$ cat config.mk
export PLATFORM = asap7
export DESIGN_NAME = nand4_arbiter
export DESIGN_NICKNAME = d
export VERILOG_FILES = /design/src/rtl/nand4_arb_defs.sv /design/src/rtl/nand4_arbiter_rr_pick4.sv /design/src/rtl/nand4_arbiter.sv
export SDC_FILE = /design/constraint.sdc
export NUM_CORES = 1
export LEC_CHECK = 0
export ABC_AREA = 0
export BUFFER_PORTS_ARGS = -buffer_cell BUFx2_ASAP7_75t_R
export CAP_MARGIN = 10
export CORE_AREA = 2.5 2.5 9.2 9.4
export CORNER = WC
export DETAILED_ROUTE_END_ITERATION = 8
export DIE_AREA = 0 0 11.7 11.9
export PLACE_DENSITY = 0.84
export SLEW_MARGIN = 15
export SYNTH_ARGS = -nofsm -noshare
export SYNTH_HDL_FRONTEND = slang
export SYNTH_SLANG_ARGS = --single-unit
$ cat constraint.sdc
# times in ps, capacitances in fF
create_clock -name clk -period 400 [get_ports clk]
set_input_delay 0 -clock clk [delete_from_list [all_inputs] [get_ports clk]]
set_output_delay 0 -clock clk [all_outputs]
set_load 5 [all_outputs]
$ cat src/rtl/nand4_arb_defs.sv
// Shared constants and types for the 4-requester NAND4 arbiter.
package nand4_arb_defs;

    // Requester count, operand width per requester and requester index width.
    localparam int N_REQ  = 4;
    localparam int OPND_W = 4;
    localparam int IDX_W  = 2;

    // Arbiter FSM; encoding 2'd3 is unused and recovers to IDLE.
    typedef enum logic [1:0] {
        ST_IDLE = 2'd0,
        ST_EVAL = 2'd1,
        ST_DONE = 2'd2
    } state_e;

    // Round-robin pointer advance: the requester after the winner, modulo N_REQ.
    function automatic logic [IDX_W-1:0] next_ptr(input logic [IDX_W-1:0] idx);
        return idx + IDX_W'(1);
    endfunction

endpackage

$ cat src/rtl/nand4_arbiter_rr_pick4.sv
// Combinational round-robin picker: searches upward from ptr (mod 4) for the
// first set request bit and reports it one-hot and as an index.
module rr_pick4
    import nand4_arb_defs::*;
(
    input  logic [N_REQ-1:0] req,
    input  logic [IDX_W-1:0] ptr,
    output logic [N_REQ-1:0] gnt_oh,
    output logic [IDX_W-1:0] gnt_idx,
    output logic             any_req
);

    logic [IDX_W-1:0] cand;

    // Scan offsets from farthest to nearest so the nearest match to ptr wins.
    always_comb begin
        gnt_oh  = '0;
        gnt_idx = '0;
        cand    = '0;
        any_req = |req;
        for (int off = N_REQ - 1; off >= 0; off--) begin
            cand = ptr + IDX_W'(off);
            if (req[cand]) begin
                gnt_idx = cand;
            end
        end
        if (any_req) begin
            gnt_oh = N_REQ'(1) << gnt_idx;
        end
    end

endmodule

$ cat src/rtl/nand4_arbiter.sv
// Shares a single 4-input NAND among four requesters. Each transaction takes
// three cycles: IDLE (arbitrate and latch operand), EVAL (compute and report),
// DONE (release grant and advance the round-robin pointer).
module nand4_arbiter
    import nand4_arb_defs::*;
#(
    parameter int CNT_W = 8
) (
    input  logic                      clk,
    input  logic                      rst_n,
    input  logic [N_REQ-1:0]          req,
    input  logic [N_REQ*OPND_W-1:0]   opnd,
    output logic [N_REQ-1:0]          gnt,
    output logic                      busy,
    output logic                      result,
    output logic                      result_valid,
    output logic [IDX_W-1:0]          result_id,
    output logic [CNT_W-1:0]          op_count
);

    state_e            state_q;
    state_e            state_d;
    logic [IDX_W-1:0]  ptr_q;
    logic [IDX_W-1:0]  win_q;
    logic [OPND_W-1:0] opnd_lat;

    logic [N_REQ-1:0]  pick_oh;
    logic [IDX_W-1:0]  pick_idx;
    logic              pick_any;

    rr_pick4 u_pick (
        .req     (req),
        .ptr     (ptr_q),
        .gnt_oh  (pick_oh),
        .gnt_idx (pick_idx),
        .any_req (pick_any)
    );

    // State register.
    always_ff @(posedge clk) begin
        if (!rst_n) begin
            state_q <= ST_IDLE;
        end else begin
            state_q <= state_d;
        end
    end

    // Next-state logic; requests are only looked at while IDLE.
    always_comb begin
        state_d = ST_IDLE;
        case (state_q)
            ST_IDLE: state_d = pick_any ? ST_EVAL : ST_IDLE;
            ST_EVAL: state_d = ST_DONE;
            ST_DONE: state_d = ST_IDLE;
            default: state_d = ST_IDLE;
        endcase
    end

    // Winner and operand capture on IDLE->EVAL; later opnd changes are ignored.
    always_ff @(posedge clk) begin
        if (state_q == ST_IDLE && pick_any) begin
            win_q    <= pick_idx;
            opnd_lat <= opnd[pick_idx*OPND_W +: OPND_W];
        end
    end

    // Grant, pointer, result and counter registers.
    always_ff @(posedge clk) begin
        if (!rst_n) begin
            gnt          <= '0;
            ptr_q        <= '0;
            result       <= 1'b0;
            result_valid <= 1'b0;
            result_id    <= '0;
            op_count     <= '0;
        end else begin
            result_valid <= 1'b0;
            case (state_q)
                ST_IDLE: begin
                    gnt <= pick_any ? pick_oh : '0;
                end
                ST_EVAL: begin
                    result       <= ~(&opnd_lat);
                    result_valid <= 1'b1;
                    result_id    <= win_q;
                    op_count     <= op_count + CNT_W'(1);
                end
                ST_DONE: begin
                    gnt   <= '0;
                    ptr_q <= next_ptr(win_q);
                end
                default: begin
                    gnt <= '0;
                end
            endcase
        end
    end

    assign busy = (state_q != ST_IDLE);

endmodule

After elaboration in Yosys (flattened, before gate mapping)
Index checks and enable logic that the tools add are counted.
{"block": "totals", "regBits": 26, "in_bits": 22, "out_inout_bits": 17, "elab_cells": 45}
{"block": "classes", "addsub": 5, "n_lt_le_gt_ge": 4, "eq_ne": 2, "shift": 2, "muxes": 17, "bitwise_logic": 1, "n_reduce_logical": 5}
{"operator": "16-bit by 5-bit indexed part select with 4-bit output", "count": 1}
{"operator": "2-bit by 3-bit less-than comparator with 1-bit output (second input constant)", "count": 4}
{"operator": "8-bit by 1-bit adder with 8-bit output (second input constant)", "count": 1}
{"operator": "1-bit binary-select mux with 2-bit select", "count": 4}
{"operator": "2-bit two-way mux", "count": 4}
{"operator": "4-bit one-hot mux with 2 select lines", "count": 1}
{"operator": "1-bit two-way mux", "count": 6}
{"operator": "2-bit by 1-bit adder with 2-bit output (second input constant)", "count": 2}
{"operator": "2-bit adder (second input constant)", "count": 2}
{"operator": "4-bit two-way mux", "count": 1}
{"operator": "2-bit one-hot mux with 2 select lines", "count": 1}
{"operator": "4-bit AND reduction", "count": 1}
{"operator": "4-bit OR reduction", "count": 1}
{"operator": "1-bit by 2-bit left shift with 4-bit output (first input constant)", "count": 1}
{"operator": "2-bit by 1-bit == test with 1-bit output (second input constant)", "count": 1}
{"operator": "2-bit == test (second input constant)", "count": 1}
{"operator": "2-bit logical NOT", "count": 1}
{"operator": "2-bit nonzero test", "count": 1}
{"operator": "1-bit logical AND", "count": 1}
{"operator": "1-bit NOT", "count": 1}

Longest topological paths before layout
Gate-level depths: netlist of run 1.
{"block": "depth", "word_depth": 10, "mapped_depth": 8, "ltp_nobuf": 5}

Hierarchy
From an unflattened synthesis of run 1, not the netlist that was laid out.
{"block": "unflattened", "cells_unflattened": 181, "hier_area_um2": 20.908}
{"module": "nand4_arbiter", "instances": 1, "cells_per_inst": 149, "area_each_um2": 17.933, "seq_area_each_um2": 7.582}
{"module": "rr_pick4", "instances": 1, "cells_per_inst": 32, "area_each_um2": 2.974, "seq_area_each_um2": 0.000}

Worst setup path before layout of run 1
Ideal clock, no wire load.
{"block": "synth_path", "path_type": "register -> register", "startpoint": "reg ptr_q[1]", "endpoint": "reg opnd_lat[0]", "setup_ps": 7.9, "arrival_time_ps": 402.5, "required_ps": 392.1, "slack_ps": -10.4, "path_stages_with_launch": 7, "n_path_buf": 1, "synth_period_minus_slack_ps": 410.4, "cell_sequence": "DFFHQNx1 > AND2x4 > OR3x1 > OR4x1 > AO221x1 > OA211x2 > BUFx6f"}
{"block": "synth_via", "elab_chain_len": 8, "elab_cells_between_ends": 16, "cone_classes": "3 x add/sub; 1 x shift; 12 x mux"}
{"item": "from (decl)", "line_no": "nand4_arbiter.sv:23", "source": "logic [IDX_W-1:0] ptr_q;"}
{"item": "from (signal assigned)", "line_no": "nand4_arbiter.sv:90", "source": "ptr_q <= next_ptr(win_q);"}
{"item": "2-bit adder", "line_no": "nand4_arbiter_rr_pick4.sv:22", "source": "cand = ptr + IDX_W'(off);"}
{"item": "1-bit binary-select mux with 2-bit select", "line_no": "nand4_arbiter_rr_pick4.sv:23", "source": "if (req[cand]) begin"}
{"item": "1-bit two-way mux (implied by the code)", "line_no": "nand4_arbiter_rr_pick4.sv:23"}
{"item": "2-bit two-way mux (3 in a row)", "line_no": "nand4_arbiter_rr_pick4.sv:23"}
{"item": "2-bit two-way mux (*)", "line_no": "nand4_arbiter_rr_pick4.sv:23"}
{"item": "16-bit by 5-bit indexed part select with 4-bit output (*)", "line_no": "nand4_arbiter.sv:63", "source": "opnd_lat <= opnd[pick_idx*OPND_W +: OPND_W];"}
{"item": "to (signal assigned)", "line_no": "nand4_arbiter.sv:63"}
{"item": "to (decl)", "line_no": "nand4_arbiter.sv:25", "source": "logic [OPND_W-1:0] opnd_lat;"}
Mark *: on every way between the ends. The rest lies on a longest branch, timed or not. The select of a mux whose other input is x is not followed.
A chain may end at the register's enable or synchronous reset.

Final worst setup path of run 1
{"block": "layout_path", "startpoint": "reg ptr_q[1]", "endpoint": "reg opnd_lat[1]"}
The elaborated chain is that of the path after synthesis.

==> results.rst, run 1 <==
.. list-table::
   :header-rows: 1

   * - Metric
     - Value
   * - Outcome
     - finished, final reports clean
   * - Average size of a mapped cell
     - 0.124 µm²
   * - Proportion of power drawn by the clock network
     - 17.5%
   * - Unrepaired setup endpoints after global routing
     - false
   * - Cell internal pwr
     - 0.0989 mW
   * - # H-tree levels
     - 1
   * - Post-synthesis cell area
     - 20.8 µm²
   * - Fraction of final layout cells sized beyond drive strength 1
     - 46.1%
   * - Area of the die
     - 139 µm²
   * - Final sum of negative setup slack
     - 0 ps
   * - Combinational fraction of design power
     - 29.8%
   * - Drt first-iter violations
     - 70
   * - Post-CTS setup buffer count
     - 0
   * - CTS tree
     - done
   * - Synth area leaders
     - DFFHQNx1_ASAP7_75t_R (37%), AND2x2_ASAP7_75t_R (6.3%), OA211x2_ASAP7_75t_R (6.2%)
   * - M3 wire len
     - 193 µm
   * - Top-count cell post-synth
     - INVx1_ASAP7_75t_R
   * - Overall via count from detail_route
     - 1513
   * - Effective utilization at floorplan
     - 48.2%
   * - Final hold violations
     - 0
   * - Endpoints failing setup
     - 0
   * - Core outline area
     - 43.0 µm²
   * - Length of routed M4 wiring
     - 50 µm
   * - ANT nets after route
     - 0
   * - Placement Cell Area
     - 23.6 µm²
   * - M3 usage
     - 6.59%
   * - DIE HEIGHT
     - 11.9 µm
   * - Cell-by-cell listing of the critical path
     - AND3x2, OR3x1, OR4x1, AO221x1, OA211x2
   * - Library cells used by synthesis
     - 33
   * - HPWL Detailed
     - 353 µm
   * - Switch Pwr
     - 0.0432 mW
   * - M2 Track Usage GR
     - 7.68%
   * - Worst slew margin relative to its limit
     - 68.2%
   * - Synthesis-to-finish area growth
     - 18.8%
   * - Most common library cells after synthesis
     - INVx1_ASAP7_75t_R (28), DFFHQNx1_ASAP7_75t_R (26), AND2x2_ASAP7_75t_R (15)
   * - Proportion of total power due to net switching
     - 30.4%
   * - Slowest cell on the critical path
     - DFFHQNx1_ASAP7_75t_R
   * - Number of cells produced by synthesis
     - 167
   * - Hold Path Class
     - in2reg
   * - VDD IR max
     - 1.76 mV
   * - Pin count of the biggest net entering global routing
     - 16
   * - Final slew viol count
     - 0
   * - Highest net fanout along the worst path
     - 7
   * - Core Util, Final
     - 57.3%
   * - Total power of the final layout
     - 0.142 mW
   * - Number of optimization iterations in the first detailed-route pass
     - 4
   * - Most area-hungry cell type in the Yosys netlist
     - DFFHQNx1_ASAP7_75t_R
   * - Arrival time reported for the critical path endpoint
     - 478 ps
   * - Min-delay src
     - req[1]
   * - Fraction of synthesized cell area taken by the top area cell type
     - 36.5%
   * - Cell Pwr Density
     - 5770 nW/µm²
   * - Seq/Total Area, Yosys
     - 36.5%
   * - Number of buffers between clock root and the deepest sink
     - 2
   * - Stage delay of the slowest cell on the critical path
     - 122 ps
   * - Horiz. Die Dim
     - 11.7 µm
   * - Busiest layer in global routing
     - M2
   * - Congestion Overflow GR
     - 0
   * - Clock sink count
     - 26
   * - Net Count, Synth
     - 189
   * - Crit Path Category
     - reg2reg
   * - Routed wire length
     - 436 µm
   * - Critical path startpoint category
     - register
   * - Number of synthesized register bits
     - 26
   * - Yosys warning count
     - 1
   * - Actual slew at the worst max-slew pin
     - 102 ps
   * - Crit path from
     - ptr_q[1]
   * - Routed len/inst
     - 1.72 µm
   * - Top_reg_cell synth
     - DFFHQNx1_ASAP7_75t_R
   * - Ports placed on the boundary
     - 39
   * - WL M2
     - 159 µm
   * - Count of port buffers added during placement
     - 38
   * - Leakage power figure
     - 283 nW
   * - Fill count
     - 242
   * - Worst-Skew Late Latency
     - 77 ps
   * - Origin of the critical flop-to-flop path
     - ptr_q[1]
   * - Clock-pin transition on the worst setup and hold timing paths
     - 72 ps
   * - Post-route clock period utilization
     - 98.0%
   * - Routing usage on M4
     - 1.99%
   * - Global-route wire length before repair
     - 653 µm
   * - Count of antenna diodes in the layout
     - 0
   * - Number of nets in the final layout
     - 229
   * - Clock Tree Root
     - BUFx2_ASAP7_75t_R
   * - Max Clock Freq
     - 2550 MHz
   * - Via/cell ratio
     - 5.96
   * - Flop pwr share
     - 52.6%
   * - Count of max-cap constraint violations
     - 0
   * - Minimum clock period
     - 392 ps
   * - Total Routing Usage GR
     - 3.64%
   * - Count of unresolved DRC violations after routing
     - 0
   * - Worst setup EP type
     - register
   * - Final setup skew
     - 10.9 ps
   * - TritonCTS buffer count
     - 3
   * - Final GP Congestion
     - 0.506
   * - Ys async rst share
     - 0%
   * - Site row count
     - 24
   * - Via count of the first global-routing pass
     - 1359
   * - Required time of the critical path
     - 487 ps
   * - Fin area
     - 24.7 µm²
[layout by cell type, fill, tap and decap left out, drive strengths merged, types with 3 or more instances in the layout]
cell / instances
NOR3: 3
AO32: 3
OR4: 3
DFFHQN: 26
OR3: 6
INV: 30
OA211: 11
AND3: 11
AND2: 16
NAND2: 10
AO21: 7
AO221: 9
BUF: 55
[final cells by class]
| class | count | area [µm²] | area share [%] |
|---|---|---|---|
| tap | 48 | 1.40 | 5.67 |
| clock inverter | 1 | 0.0729 | 0.296 |
| timing repair buffer | 52 | 3.79 | 15.4 |
| clock buffer | 3 | 0.219 | 0.887 |
| sequential | 26 | 7.58 | 30.7 |
| multi-input combinational | 95 | 10.3 | 41.8 |
| inverter | 29 | 1.28 | 5.20 |
[cells by family after synthesis]
group	synth area share (%)
xor gates and xnor gates	2.32
buffers and inverters	13.8
AOI/OAI and AO/OA	21.1
DFF	36.5
and+or+nand+nor	26.3
[worst max-delay path, delay by kind of cell, from the launching register on]
family           cells  cell delay (ps)
AO/OA/AOI/OAI        2              106
AND/OR/NAND/NOR      3              172
flip-flops           1              122
[stage by stage]
stage                     hold WS (ps)  cells  setup WS (ps)
after global placement            65.8    239           16.9
after global routing              9.66    254           1.59
final                             11.8    254           8.17
after floorplan                   8.81    167          -9.13
after CTS                        0.191    246           13.0
after detailed placement          65.5    239           14.6
[path summary, 6_finish.rpt]
| kind | end | slack, ps | depth (start not counted) |
|---|---|---|---|
| min reg2reg | win_q[1] | 93 | 1 |
| max | opnd_lat[1] | 8 | 5 |
| min | win_q[1] | 12 | 4 |
| max reg2reg | opnd_lat[1] | 8 | 5 |
[state kept, by name, indices dropped and copies added (netlist names)]
register      count
ptr_q             2
opnd_lat          4
result_valid      1
result            1
op_count          8
result_id         2
win_q             2
state_q           2
gnt               4
[repair_timing]
item	4_1_cts	5_1_grt
endpoints found under the hold margin	12	4
hold buffers	3	8
setup endpoints to repair	0	0
resized for setup	0	0
[power groups by stage]
stage          clock [mW]  combinational, mW  sequential, mW
2_1_floorplan           0             0.0402          0.0768
3_3_place_gp            0             0.0407          0.0774
3_5_place_dp            0             0.0409          0.0776
4_1_cts            0.0253             0.0414          0.0750
5_1_grt            0.0274             0.0445          0.0755
6_report           0.0250             0.0424          0.0749
[per-layer routing]
layer | part of all wire (%) | up-vias
M1 | - | 640
M2 | 36 | 763
M3 | 44 | 83
M4 | 11 | 27
M5 | 7.6 | 0
M6 | 0 | 0
M7 | 0 | -
No activity file was read; power rests on OpenSTA's default activity.
==> run 2: changes to the inputs <==
Settings changed: BUFFER_PORTS_ARGS -buffer_cell BUFx2_ASAP7_75t_R to default, CORE_AREA 2.5 2.5 9.2 9.4 to 2.5 2.5 8.7 8.9, DIE_AREA 0 0 11.7 11.9 to 0 0 11.2 11.4, DONT_BUFFER_PORTS from default to 1.
==> run 2 against run 1 <==
  * Fmax is 0.39% higher
  * Combinational power is 11% lower
  * Via count is 1.4% lower
  * Power is 5.2% lower
  * First-iteration DRC count is 53% lower
  * Sequential cell count stayed put
  * Routed wire length is 3.9% lower
==> results.rst, run 2 (synthesized netlist as in run 1, its figures left out) <==
.. list-table::
   :header-rows: 1

   * - Metric
     - Value
   * - Core Util, Final
     - 61.2%
   * - Highest net fanout along the worst path
     - 6
   * - Total Routing Usage GR
     - 3.97%
   * - Routed len/inst
     - 1.90 µm
   * - Actual slew at the worst max-slew pin
     - 97.8 ps
   * - # H-tree levels
     - 1
   * - Minimum clock period
     - 390 ps
   * - Number of flip-flops in the largest register
     - 8
   * - Flop pwr share
     - 55.5%
   * - Final GP Congestion
     - 0.494
   * - Horiz. Die Dim
     - 11.2 µm
   * - Overall via count from detail_route
     - 1492
   * - Via count of the first global-routing pass
     - 1320
   * - Final hold violations
     - 0
   * - Outcome
     - finished, final reports clean
   * - Post-route clock period utilization
     - 97.6%
   * - Number of buffers between clock root and the deepest sink
     - 2
   * - Register with the most flip-flops
     - op_count
   * - Congestion Overflow GR
     - 0
   * - Cell-by-cell listing of the critical path
     - AND3x2, OR3x1, OR4x1, AO221x1, OA211x2
   * - Worst slew margin relative to its limit
     - 69.4%
   * - Count of port buffers added during placement
     - 0
   * - Number of optimization iterations in the first detailed-route pass
     - 4
   * - Routed wire length
     - 419 µm
   * - Area of the die
     - 128 µm²
   * - CTS tree
     - done
   * - Proportion of total power due to net switching
     - 29.4%
   * - M3 wire len
     - 184 µm
   * - Site row count
     - 22
   * - Regs by FF count
     - op_count: 8 flops, gnt: 4 flops, opnd_lat: 4 flops
   * - Commonest non-fill, non-tap cells in the layout
     - INVx1_ASAP7_75t_R (28), BUFx2_ASAP7_75t_R (26), DFFHQNx1_ASAP7_75t_R (26)
   * - Required time of the critical path
     - 471 ps
   * - Clock Tree Root
     - BUFx2_ASAP7_75t_R
   * - Leakage power figure
     - 241 nW
   * - Length of routed M4 wiring
     - 54 µm
   * - Cell Pwr Density
     - 6030 nW/µm²
   * - Final slew viol count
     - 0
   * - Critical path startpoint category
     - register
   * - Max Clock Freq
     - 2560 MHz
   * - Proportion of power drawn by the clock network
     - 16.4%
   * - Final non-filler cell total
     - 220
   * - Final setup skew
     - 8.04 ps
   * - Global-route wire length before repair
     - 644 µm
   * - Drt first-iter violations
     - 33
   * - Core outline area
     - 36.6 µm²
   * - Count of unresolved DRC violations after routing
     - 0
   * - Effective utilization at floorplan
     - 56.8%
   * - Unrepaired setup endpoints after global routing
     - false
   * - Ports placed on the boundary
     - 39
   * - Slowest cell on the critical path
     - DFFHQNx1_ASAP7_75t_R
   * - Pin count of the biggest net entering global routing
     - 19
   * - Number of cells after detailed placement
     - 197
   * - VDD IR max
     - 2.03 mV
   * - Stage delay of the slowest cell on the critical path
     - 115 ps
   * - Endpoints failing setup
     - 0
   * - ANT nets after route
     - 0
   * - HPWL Detailed
     - 340 µm
   * - Hold Path Class
     - in2reg
   * - DIE HEIGHT
     - 11.4 µm
   * - Switch Pwr
     - 0.0397 mW
   * - Count of max-cap constraint violations
     - 0
   * - Synthesis-to-finish area growth
     - 7.79%
   * - Clock sink count
     - 26
   * - Fraction of final layout cells sized beyond drive strength 1
     - 37.5%
   * - TritonCTS buffer count
     - 3
   * - Worst-Skew Late Latency
     - 72 ps
   * - Arrival time reported for the critical path endpoint
     - 461 ps
   * - WL M2
     - 130 µm
   * - Clock-pin transition on the worst setup and hold timing paths
     - 62 ps
   * - Crit Path Category
     - reg2reg
   * - Cell internal pwr
     - 0.0950 mW
   * - Most common library cell in the layout ignoring fill and taps
     - INVx1_ASAP7_75t_R
   * - Count of antenna diodes in the layout
     - 0
   * - Via/cell ratio
     - 6.78
   * - Worst setup EP type
     - register
   * - Number of nets in the final layout
     - 200
   * - Combinational fraction of design power
     - 28.1%
-- run 2: cell types whose count changed in the layout (fill, tap and decap cells not counted), sizes merged --
cell and delta:
BUF -29, INV -1
-- run 2: final cells by class --
| type | count | area [µm²] |
|---|---|---|
| Tap cell | 44 | 1.28 |
| Multi-Input combinational cell | 95 | 10.3 |
| Sequential cell | 26 | 7.58 |
| Fill cell | 197 | 14.2 |
| Inverter | 29 | 1.28 |
| Clock buffer | 3 | 0.219 |
| Timing Repair Buffer | 23 | 1.68 |
-- run 2: worst max-delay path: cells and delay by family, from the launching register on --
| family | cells | cell delay, ps |
|---|---|---|
| AOI/OAI and AO/OA | 2 | 108 |
| DFF | 1 | 115 |
| and+or+nand+nor | 3 | 165 |
-- run 2: timing repair --
action	CTS	global route
gates resized for setup	0	1
hold buffers	17	2
setup buffers	0	1
setup endpoints to repair	0	1
hold endpoints to repair	25	1
-- run 2: final timing paths --
| kind | from | endpoint | slack (ps) | cells after the start |
|---|---|---|---|---|
| setup / recovery | ptr_q[1] | opnd_lat[0] | 10 | 5 |
| hold / removal | req[3] | gnt[0] | 4 | 4 |
| setup reg to reg | ptr_q[1] | opnd_lat[0] | 10 | 5 |
| hold reg to reg | win_q[1] | win_q[1] | 91 | 1 |
-- run 2: power by group through the flow --
stage	registers, mW	logic (mW)	clock network [mW]
finish	0.0749	0.0379	0.0221
global route	0.0754	0.0398	0.0243
CTS	0.0749	0.0374	0.0222
detailed placement	0.0775	0.0345	0
global placement	0.0773	0.0339	0
floorplan	0.0768	0.0402	0
-- run 2: metrics by stage --
step	hold slack, ps	power [mW]	area [µm²]	setup TNS (ps)	setup slack, ps
floorplan	8.81	0.117	20.8	-36.5	-9.13
global placement	5.52	0.111	20.7	0	23.6
detailed placement	5.90	0.112	20.7	0	16.3
CTS	0.311	0.135	22.1	0	4.23
global route	2.00	0.140	22.4	0	0.869
finish	3.84	0.135	22.4	0	9.68
-- run 2: metal layers --
metal | track usage, % | vias up | share of wire (%)
M7 | 0 | - | 0
M6 | 0 | 0 | 0
M5 | 2.93 | 0 | 12
M4 | 2.37 | 33 | 13
M3 | 6.94 | 115 | 44
M2 | 7.45 | 763 | 31
M1 | - | 581 | -
==> run 3: changes to the inputs <==
Settings changed: PLACE_DENSITY 0.84 to 0.85.
==> run 3 against run 2 <==
  * The flow now finishes with violations (setup timing)
  * Routed wire length grew 3.6%
  * Final cell count up 0.45%
  * Die area did not move
  * Via count fell by 0.40%
  * Sequential cell count stayed put
  * Global-route usage up 0.086 points
  * Register-to-register slack got worse by 15 ps
  * Critical path depth unchanged
  * Clock skew is 0.11 ps higher
  * Combinational power about the same
  * Critical path type unchanged
  * Highest routed layer unchanged
==> results.rst, run 3 (synthesized netlist as in run 1, its figures left out) <==
.. list-table::
   :header-rows: 1

   * - Metric
     - Value
   * - Outcome
     - finished, violations left
   * - Violations in the final reports
     - setup timing
   * - Final hold violations
     - 0
   * - TritonCTS buffer count
     - 3
   * - Kind of cell adding the most delay to the critical path
     - simple AND/OR/NAND/NOR gates
   * - Count of unresolved DRC violations after routing
     - 0
   * - Routed len/inst
     - 1.96 µm
   * - Area of the die
     - 128 µm²
   * - Worst hold stages
     - 3
   * - VDD IR max
     - 2.03 mV
   * - Crit Path Category
     - reg2reg
   * - # H-tree levels
     - 1
   * - Clock Tree Root
     - BUFx2_ASAP7_75t_R
   * - Stage delay of the slowest cell on the critical path
     - 127 ps
   * - Unrepaired setup endpoints after global routing
     - true
   * - Via count of the first global-routing pass
     - 1387
   * - Register with the most flip-flops
     - op_count
   * - Overall via count from detail_route
     - 1486
   * - Endpoints failing setup
     - 4
   * - Final GP Congestion
     - 0.496
   * - Ports placed on the boundary
     - 39
   * - Drt first-iter violations
     - 25
   * - Total Routing Usage GR
     - 4.06%
   * - Minimum clock period
     - 405 ps
   * - Core outline area
     - 36.6 µm²
   * - Horiz. Die Dim
     - 11.2 µm
   * - Slowest cell on the critical path
     - DFFHQNx1_ASAP7_75t_R
   * - Number of flip-flops in the largest register
     - 8
   * - Hold Path Class
     - in2reg
   * - Number of nets in the final layout
     - 200
   * - Via/cell ratio
     - 6.72
   * - Number of buffers between clock root and the deepest sink
     - 2
   * - Clock sink count
     - 26
   * - HPWL Detailed
     - 338 µm
   * - Count of port buffers added during placement
     - 0
   * - Most common library cell in the layout ignoring fill and taps
     - INVx1_ASAP7_75t_R
   * - DIE HEIGHT
     - 11.4 µm
   * - CTS tree
     - done
   * - Effective utilization at floorplan
     - 56.8%
   * - Count of antenna diodes in the layout
     - 0
   * - Critical path depth in cells
     - 5
   * - Cell Pwr Density
     - 6240 nW/µm²
   * - Final sum of negative setup slack
     - -15.0 ps
   * - Required time of the critical path
     - 482 ps
   * - Worst setup EP type
     - register
   * - Count of max-cap constraint violations
     - 0
   * - Worst-Skew Late Latency
     - 75 ps
   * - Site row count
     - 22
   * - ANT nets after route
     - 0
   * - Highest net fanout along the worst path
     - 8
   * - Clock-pin transition on the worst setup and hold timing paths
     - 64 ps
   * - Cell-by-cell listing of the critical path
     - AND3x2, OR3x1, OR4x1, AO221x1, OA211x2
   * - Final slew viol count
     - 0
   * - Fin worst setup slack
     - -4.88 ps
   * - Worst slew margin relative to its limit
     - 68.9%
   * - Sum of buffers and inverters on the critical path
     - 0
   * - Commonest non-fill, non-tap cells in the layout
     - INVx1_ASAP7_75t_R (28), BUFx2_ASAP7_75t_R (26), DFFHQNx1_ASAP7_75t_R (26)
   * - Arrival time reported for the critical path endpoint
     - 486 ps
   * - Number of optimization iterations in the first detailed-route pass
     - 4
   * - Critical path startpoint category
     - register
   * - Routed wire length
     - 434 µm
   * - Pin count of the biggest net entering global routing
     - 16
   * - Final setup skew
     - 8.16 ps
   * - Regs by FF count
     - op_count: 8 flops, gnt: 4 flops, opnd_lat: 4 flops
   * - Global-route wire length before repair
     - 661 µm
   * - Fraction of final layout cells sized beyond drive strength 1
     - 37.3%
   * - Total power of the final layout
     - 0.140 mW
   * - Synthesis-to-finish area growth
     - 8.29%
   * - Leakage power figure
     - 242 nW
   * - Post-route clock period utilization
     - 101%
   * - Depth of the worst register-to-register path
     - 5
   * - Actual slew at the worst max-slew pin
     - 99.5 ps
   * - Max Clock Freq
     - 2470 MHz
   * - Count of cells resized by post-cts repair
     - 0
   * - Congestion Overflow GR
     - 0
==> run 3: cell types whose count changed in the layout (fill, tap and decap cells not counted), sizes merged <==
| cell | previous run | this run |
|---|---|---|
| BUF | 26 | 27 |
==> run 3: power breakdown <==
group / internal [mW] / leakage [nW] / switching, mW
Combinational: 0.0185 / 166 / 0.0195
Sequential: 0.0705 / 71.3 / 0.00452
Clock: 0.00961 / 4.71 / 0.0174
Total: 0.0986 / 242 / 0.0415
==> run 3: what timing repair did <==
| action | in CTS | in global routing |
|---|---|---|
| hold buffers | 18 | 2 |
| endpoints found under the setup margin | 0 | 5 |
| setup buffers | 0 | 1 |
| endpoints found under the hold margin | 26 | 2 |
==> run 3: path summary, 6_finish.rpt <==
| check | slack (ps) | start | end |
|---|---|---|---|
| worst max-delay path | -5 | ptr_q[1] | opnd_lat[1] |
| worst min register to register | 92 | win_q[1] | win_q[1] |
| worst min-delay path | 5 | opnd[15] | opnd_lat[3] |
| worst max register to register | -5 | ptr_q[1] | opnd_lat[1] |
==> run 3: cell type report <==
| class | count | area, µm² |
|---|---|---|
| tap | 44 | 1.28 |
| sequential | 26 | 7.58 |
| multi-input combinational | 95 | 10.3 |
| fill | 180 | 14.1 |
| timing repair buffer | 23 | 1.68 |
| inverter | 29 | 1.28 |
| clock buffer | 4 | 0.335 |
==> run 3: per-layer routing <==
layer,GRT usage [%],wire (µm)
M7,0,0
M6,0,0
M5,2.93,44
M4,1.93,49
M3,7.87,198
M2,7.17,141
==> run 3: worst register-to-register path, stage by stage, from the launching register on <==
cell	delay, ps
DFFHQNx1_ASAP7_75t_R	127
AND3x2_ASAP7_75t_R	49
OR3x1_ASAP7_75t_R	46
OR4x1_ASAP7_75t_R	80
AO221x1_ASAP7_75t_R	56
OA211x2_ASAP7_75t_R	54
==> run 3: through the flow <==
stage                     std cells  area [µm²]  hold slack [ps]  utilization [%]  worst slack, ps
after floorplan                 167        20.8             8.81                -            -9.13
after global placement          196        20.6             5.48             56.4             9.98
after detailed placement        196        20.6             5.44             56.4             2.50
after global routing            221        22.5            0.475             61.5            -9.19
final                           221        22.5             4.79             61.5            -4.88
after CTS                       218        22.3             2.13             60.9            0.536
